<file path="src/rtl/mem_arbiter.sv">
// Serialises instruction and data cache requests onto one variable-latency RAM port.
// Optional anti-starvation guard for instruction fetches: define STARVE_GUARD_EN.
module mem_arbiter #(
    parameter int unsigned WORD_W       = 32,
    parameter int unsigned STARVE_LIMIT = 4
) (
    input  logic              CLK,
    input  logic              RST,
    input  logic              iREN,
    input  logic [WORD_W-1:0] iaddr,
    input  logic              dREN,
    input  logic              dWEN,
    input  logic [WORD_W-1:0] daddr,
    input  logic [WORD_W-1:0] dstore,
    output logic              iwait,
    output logic              dwait,
    output logic [WORD_W-1:0] iload,
    output logic [WORD_W-1:0] dload,
    output logic              ramREN,
    output logic              ramWEN,
    output logic [WORD_W-1:0] ramaddr,
    output logic [WORD_W-1:0] ramstore,
    input  logic [WORD_W-1:0] ramload,
    input  logic              ramready
);

    typedef enum logic [2:0] {IDLE, DBUSY, IBUSY, DDONE, IDONE} state_t;

    state_t            state_q, state_d;
    logic              iwait_q, iwait_d;
    logic              dwait_q, dwait_d;
    logic [WORD_W-1:0] iload_q, iload_d;
    logic [WORD_W-1:0] dload_q, dload_d;
    logic              ramREN_q, ramREN_d;
    logic              ramWEN_q, ramWEN_d;
    logic [WORD_W-1:0] ramaddr_q, ramaddr_d;
    logic [WORD_W-1:0] ramstore_q, ramstore_d;

    logic dreq;
    logic instr_first;
    logic grant_d, grant_i;

    assign dreq    = dREN | dWEN;
    assign grant_d = (state_q == IDLE) && (state_d == DBUSY);
    assign grant_i = (state_q == IDLE) && (state_d == IBUSY);

`ifdef STARVE_GUARD_EN
    localparam int unsigned CNT_W = (STARVE_LIMIT < 1) ? 1 : $clog2(STARVE_LIMIT + 1);

    logic [CNT_W-1:0] starve_q, starve_d;

    assign instr_first = iREN && (starve_q == CNT_W'(STARVE_LIMIT));

    // Counts data grants that overtook a waiting fetch; any fetch grant clears it.
    always_comb begin
        starve_d = starve_q;
        if (grant_i) begin
            starve_d = '0;
        end else if (grant_d && iREN && (starve_q < CNT_W'(STARVE_LIMIT))) begin
            starve_d = starve_q + 1'b1;
        end
    end

    always_ff @(posedge CLK) begin
        if (RST) begin
            starve_q <= '0;
        end else begin
            starve_q <= starve_d;
        end
    end
`else
    assign instr_first = 1'b0;
`endif

    always_ff @(posedge CLK) begin
        if (RST) begin
            state_q    <= IDLE;
            iwait_q    <= 1'b1;
            dwait_q    <= 1'b1;
            iload_q    <= '0;
            dload_q    <= '0;
            ramREN_q   <= 1'b0;
            ramWEN_q   <= 1'b0;
            ramaddr_q  <= '0;
            ramstore_q <= '0;
        end else begin
            state_q    <= state_d;
            iwait_q    <= iwait_d;
            dwait_q    <= dwait_d;
            iload_q    <= iload_d;
            dload_q    <= dload_d;
            ramREN_q   <= ramREN_d;
            ramWEN_q   <= ramWEN_d;
            ramaddr_q  <= ramaddr_d;
            ramstore_q <= ramstore_d;
        end
    end

    always_comb begin
        state_d = state_q;
        case (state_q)
            IDLE: begin
                if (instr_first) begin
                    state_d = IBUSY;
                end else if (dreq) begin
                    state_d = DBUSY;
                end else if (iREN) begin
                    state_d = IBUSY;
                end
            end
            DBUSY:        if (ramready) state_d = DDONE;
            IBUSY:        if (ramready) state_d = IDONE;
            DDONE, IDONE: state_d = IDLE;
            default:      state_d = IDLE;
        endcase
    end

    // Outputs are registered, so their next values are derived from the next state.
    always_comb begin
        iwait_d    = (state_d != IDONE);
        dwait_d    = (state_d != DDONE);
        iload_d    = iload_q;
        dload_d    = dload_q;
        ramREN_d   = ramREN_q;
        ramWEN_d   = ramWEN_q;
        ramaddr_d  = ramaddr_q;
        ramstore_d = ramstore_q;

        if (grant_d) begin
            ramaddr_d  = daddr;
            ramstore_d = dstore;
            ramWEN_d   = dWEN;
            ramREN_d   = ~dWEN;
        end else if (grant_i) begin
            ramaddr_d = iaddr;
            ramREN_d  = 1'b1;
            ramWEN_d  = 1'b0;
        end

        if (ramready && ((state_q == DBUSY) || (state_q == IBUSY))) begin
            ramREN_d = 1'b0;
            ramWEN_d = 1'b0;
            if (state_q == IBUSY) begin
                iload_d = ramload;
            end else if (ramREN_q) begin
                dload_d = ramload;
            end
        end
    end

    assign iwait    = iwait_q;
    assign dwait    = dwait_q;
    assign iload    = iload_q;
    assign dload    = dload_q;
    assign ramREN   = ramREN_q;
    assign ramWEN   = ramWEN_q;
    assign ramaddr  = ramaddr_q;
    assign ramstore = ramstore_q;

endmodule

</file>
<file path="config.mk">
export PLATFORM = asap7
export DESIGN_NAME = mem_arbiter
export DESIGN_NICKNAME = d
export VERILOG_FILES = /design/src/rtl/mem_arbiter.sv
export SDC_FILE = /design/constraint.sdc
export NUM_CORES = 1
export LEC_CHECK = 0
export ABC_AREA = 1
export BUFFER_PORTS_ARGS = -buffer_cell BUFx2_ASAP7_75t_R
export CORE_MARGIN = 1
export CORE_UTILIZATION = 47
export CORNER = BC
export CTS_CLUSTER_SIZE = 14
export DETAILED_ROUTE_END_ITERATION = 8
export PLACE_DENSITY = 0.77
export SETUP_SLACK_MARGIN = 50.0
export SYNTH_ARGS = -nofsm -noshare
export SYNTH_HDL_FRONTEND = slang
export SYNTH_SLANG_ARGS = --single-unit
</file>
<file path="constraint.sdc">
# times in ps, capacitances in fF
create_clock -name CLK -period 180 [get_ports CLK]
set_input_delay 36 -clock CLK [delete_from_list [all_inputs] [get_ports CLK]]
set_output_delay 36 -clock CLK [all_outputs]
set_load 2 [all_outputs]
</file>
==> results.py <==
metrics = {
    "final_layout": {
        "area_delta_synth_final_pct": 61.0,
        "n_antenna_cell": 0,
        "layout.nets": 1547,
        "drive_gt1_share_pct": 52.9,
        "finalInstanceArea_um2": 158,
        "finalNonFillerCells": 1532,
        "fill_cells": 823,
    },
    "route": {
        "drc": 0,
        "vias": 9055,
        "wire_per_inst_um": 1.81,
        "first_iter_violations": 109,
        "first_pass_iters": 4,
        "ant_nets": 0,
        "via_per_inst": 5.91,
        "drt_wl_total_um": 2770,
    },
    "clock_network": {
        "clock_latency_ps": 61,
        "cts_max_path_buffers": 2,
        "cts_sinks": 135,
        "cts_made_buffers": 17,
        "cts_tree": "built",
        "clkTransAtPathRegs_ps": 13,
        "cts.htree.levels": 4,
        "cts-root-buf": "BUFx4",
    },
    "floorplan": {
        "num_rows": 53,
        "die_w_um": 16.4,
        "die-area_um2": 270,
        "core_area_um2": 206,
        "ios": 266,
        "floorplan.initialDensity_pct": 47.6,
        "die_y_um": 16.4,
    },
    "yosys": {
        "syn-num-nets": 964,
        "synthesis.area_um2": 97.9,
        "synth-seq-area-share_pct": 40.2,
        "postSynthAreaPerCell_um2": 0.118,
        "synth_top_area_share_pct": 40.2,
        "syn_inst": 830,
        "ys_ff_latch": 135,
        "ys_types": 18,
        "synth_area_leaders": "DFFHQNx1 (40%), OAI21x1 (15%), INVx1 (9.0%)",
        "yosysWarnings": 1,
        "synth.largest_area_cell": "DFFHQNx1",
    },
    "sta": {
        "worstMarginPinSlew_ps": 66.1,
        "hold_viol_final": 0,
        "period_minus_slack_ps": 178,
        "finalMaxSlewViolations": 0,
        "rsz0062_at_grt": "yes",
        "max_freq_mhz": 5610,
        "setup_viol": 0,
        "slew_headroom_pct": 79.3,
        "period_share_pct": 99.0,
        "holdWs_ps": 1.88,
        "skew_ps": 3.25,
    },
    "worst_setup_path": {
        "worst_setup_path_start_kind": "flop",
        "cp_max_fo": 6,
        "r2r_slack_ps": 2,
        "worstPathRequired_ps": 232,
        "endpoint_kind": "flop",
        "worstPathArrival_ps": 230,
        "r2r_cells": 7,
        "critPathKind": "reg2reg",
    },
    "hold_path": {
        "min_path_cells": 4,
        "hold_path_class": "in2reg",
    },
    "grt": {
        "grt_pass1_wl_um": 4060,
        "grt_max_degree": 58,
        "globalRouteOverflowTotal": 0,
        "grt_pass1_vias": 8715,
        "gr-usage-all-layers_pct": 11.7,
    },
    "run": {
        "maxCapViolCount": 0,
    },
    "status": {
        "status": "finished, final reports clean",
    },
    "placement": {
        "placed_cell_area_um2": 121,
        "finalWeightedCongestion": 0.554,
        "dpl.hpwl_um": 1610,
        "io_buffers": 265,
        "numPlacedInstances": 1182,
    },
    "pwr": {
        "powerDensity_nw_per_um2": 25600,
        "vdd_ir_drop_max_v": 0.0109,
        "power.leakage_nw": 107,
    },
}
## worst paths after layout
path / start / to
max: state_q[1] / ramaddr[6]
min: ramload[3] / dload[3]
max reg2reg: state_q[1] / ramaddr[6]
min reg2reg: dload[8] / dload[8]
## final cells by class
cell class	count	area (µm²)	area share, %
Clock buffer	23	5.06	3.21
Clock inverter	9	1.11	0.703
Inverter	202	9.19	5.83
Multi-Input combinational cell	442	46.0	29.2
Sequential cell	135	39.4	25.0
Tap cell	106	3.09	1.96
Timing Repair Buffer	615	53.7	34.1
## metal layers
| layer | wire length (µm) | GRT usage, % |
|---|---|---|
| M7 | 0 | 0 |
| M6 | 0 | 0 |
| M5 | 128 | 3.66 |
| M4 | 347 | 6.04 |
| M3 | 1410 | 24.2 |
| M2 | 887 | 23.3 |
## synthesized netlist by cell type (all sizes together)
master    n
INV     202
DFFHQN  135
OAI21   129
NAND2   103
NOR2     72
AOI21    69
BUF      51
AND2     33
OA21     33
AND4      1
NAND3     1
NOR3      1
## cells by family (layout without fill, tap and decap cells)
family	count (synthesis)	count (layout)	synth area share, %
buffers and inverters	253	849	13.3
AOI/OAI and AO/OA	231	231	27.0
and+or+nand+nor	211	211	19.4
DFF	135	135	40.2
## sequential cells by signal (all words and copies together) (netlist names)
register / count
ramWEN: 1
dload: 32
ramaddr: 32
iload: 32
dwait: 1
ramstore: 32
ramREN: 1
state_q: 3
iwait: 1
## per-stage QoR
stage / setup WS [ps] / TNS, ps / power (mW) / util [%]
after detailed placement: 1.22 / 0 / 2.30 / 58.6
after global placement: 4.51 / 0 / 2.30 / 58.6
after floorplan: 9.52 / 0 / 2.07 / -
after CTS: 10.3 / 0 / 3.89 / 73.0
after global routing: -4.73 / -40.4 / 4.14 / 76.6
final: 1.80 / 0 / 4.03 / 76.6
## critical path: stages, from the launching register on
cell and delay [ps]:
DFFHQNx2 54, NAND3x2 23, AOI21x1 23, BUFx3 23, BUFx6f 16, NAND2x1 9
NOR2x1 11, NOR2x1 9
## report_power, final
group / switching, mW / leakage, nW / internal [mW]
clock network: 0.519 / 5.60 / 0.833
logic: 0.665 / 79.7 / 0.687
registers: 0.0368 / 22.0 / 1.29
## what timing repair did
| action | in CTS | in global routing |
|---|---|---|
| pin swaps | 11 | 28 |
| hold buffers | 154 | 9 |
| gates resized for setup | 176 | 32 |
| setup buffers | 96 | 48 |
| gates cloned | 5 | 6 |
| setup endpoints to repair | 267 | 267 |
| endpoints found under the hold margin | 128 | 9 |
## cells in the final DEF, fill, tap and decap left out, drive strengths merged
| master | netlist | routed |
|---|---|---|
| AND2 | 33 | 33 |
| OA21 | 33 | 33 |
| CKINVDC | 0 | 1 |
| NOR3 | 1 | 1 |
| OAI21 | 129 | 129 |
| DFFHQN | 135 | 135 |
| NAND2 | 103 | 103 |
| AOI21 | 69 | 69 |
| NAND3 | 1 | 1 |
| NOR2 | 72 | 72 |
| AND4 | 1 | 1 |
| INV | 202 | 210 |
| BUF | 51 | 638 |
Note: power is estimated with default switching activity, not from simulation.
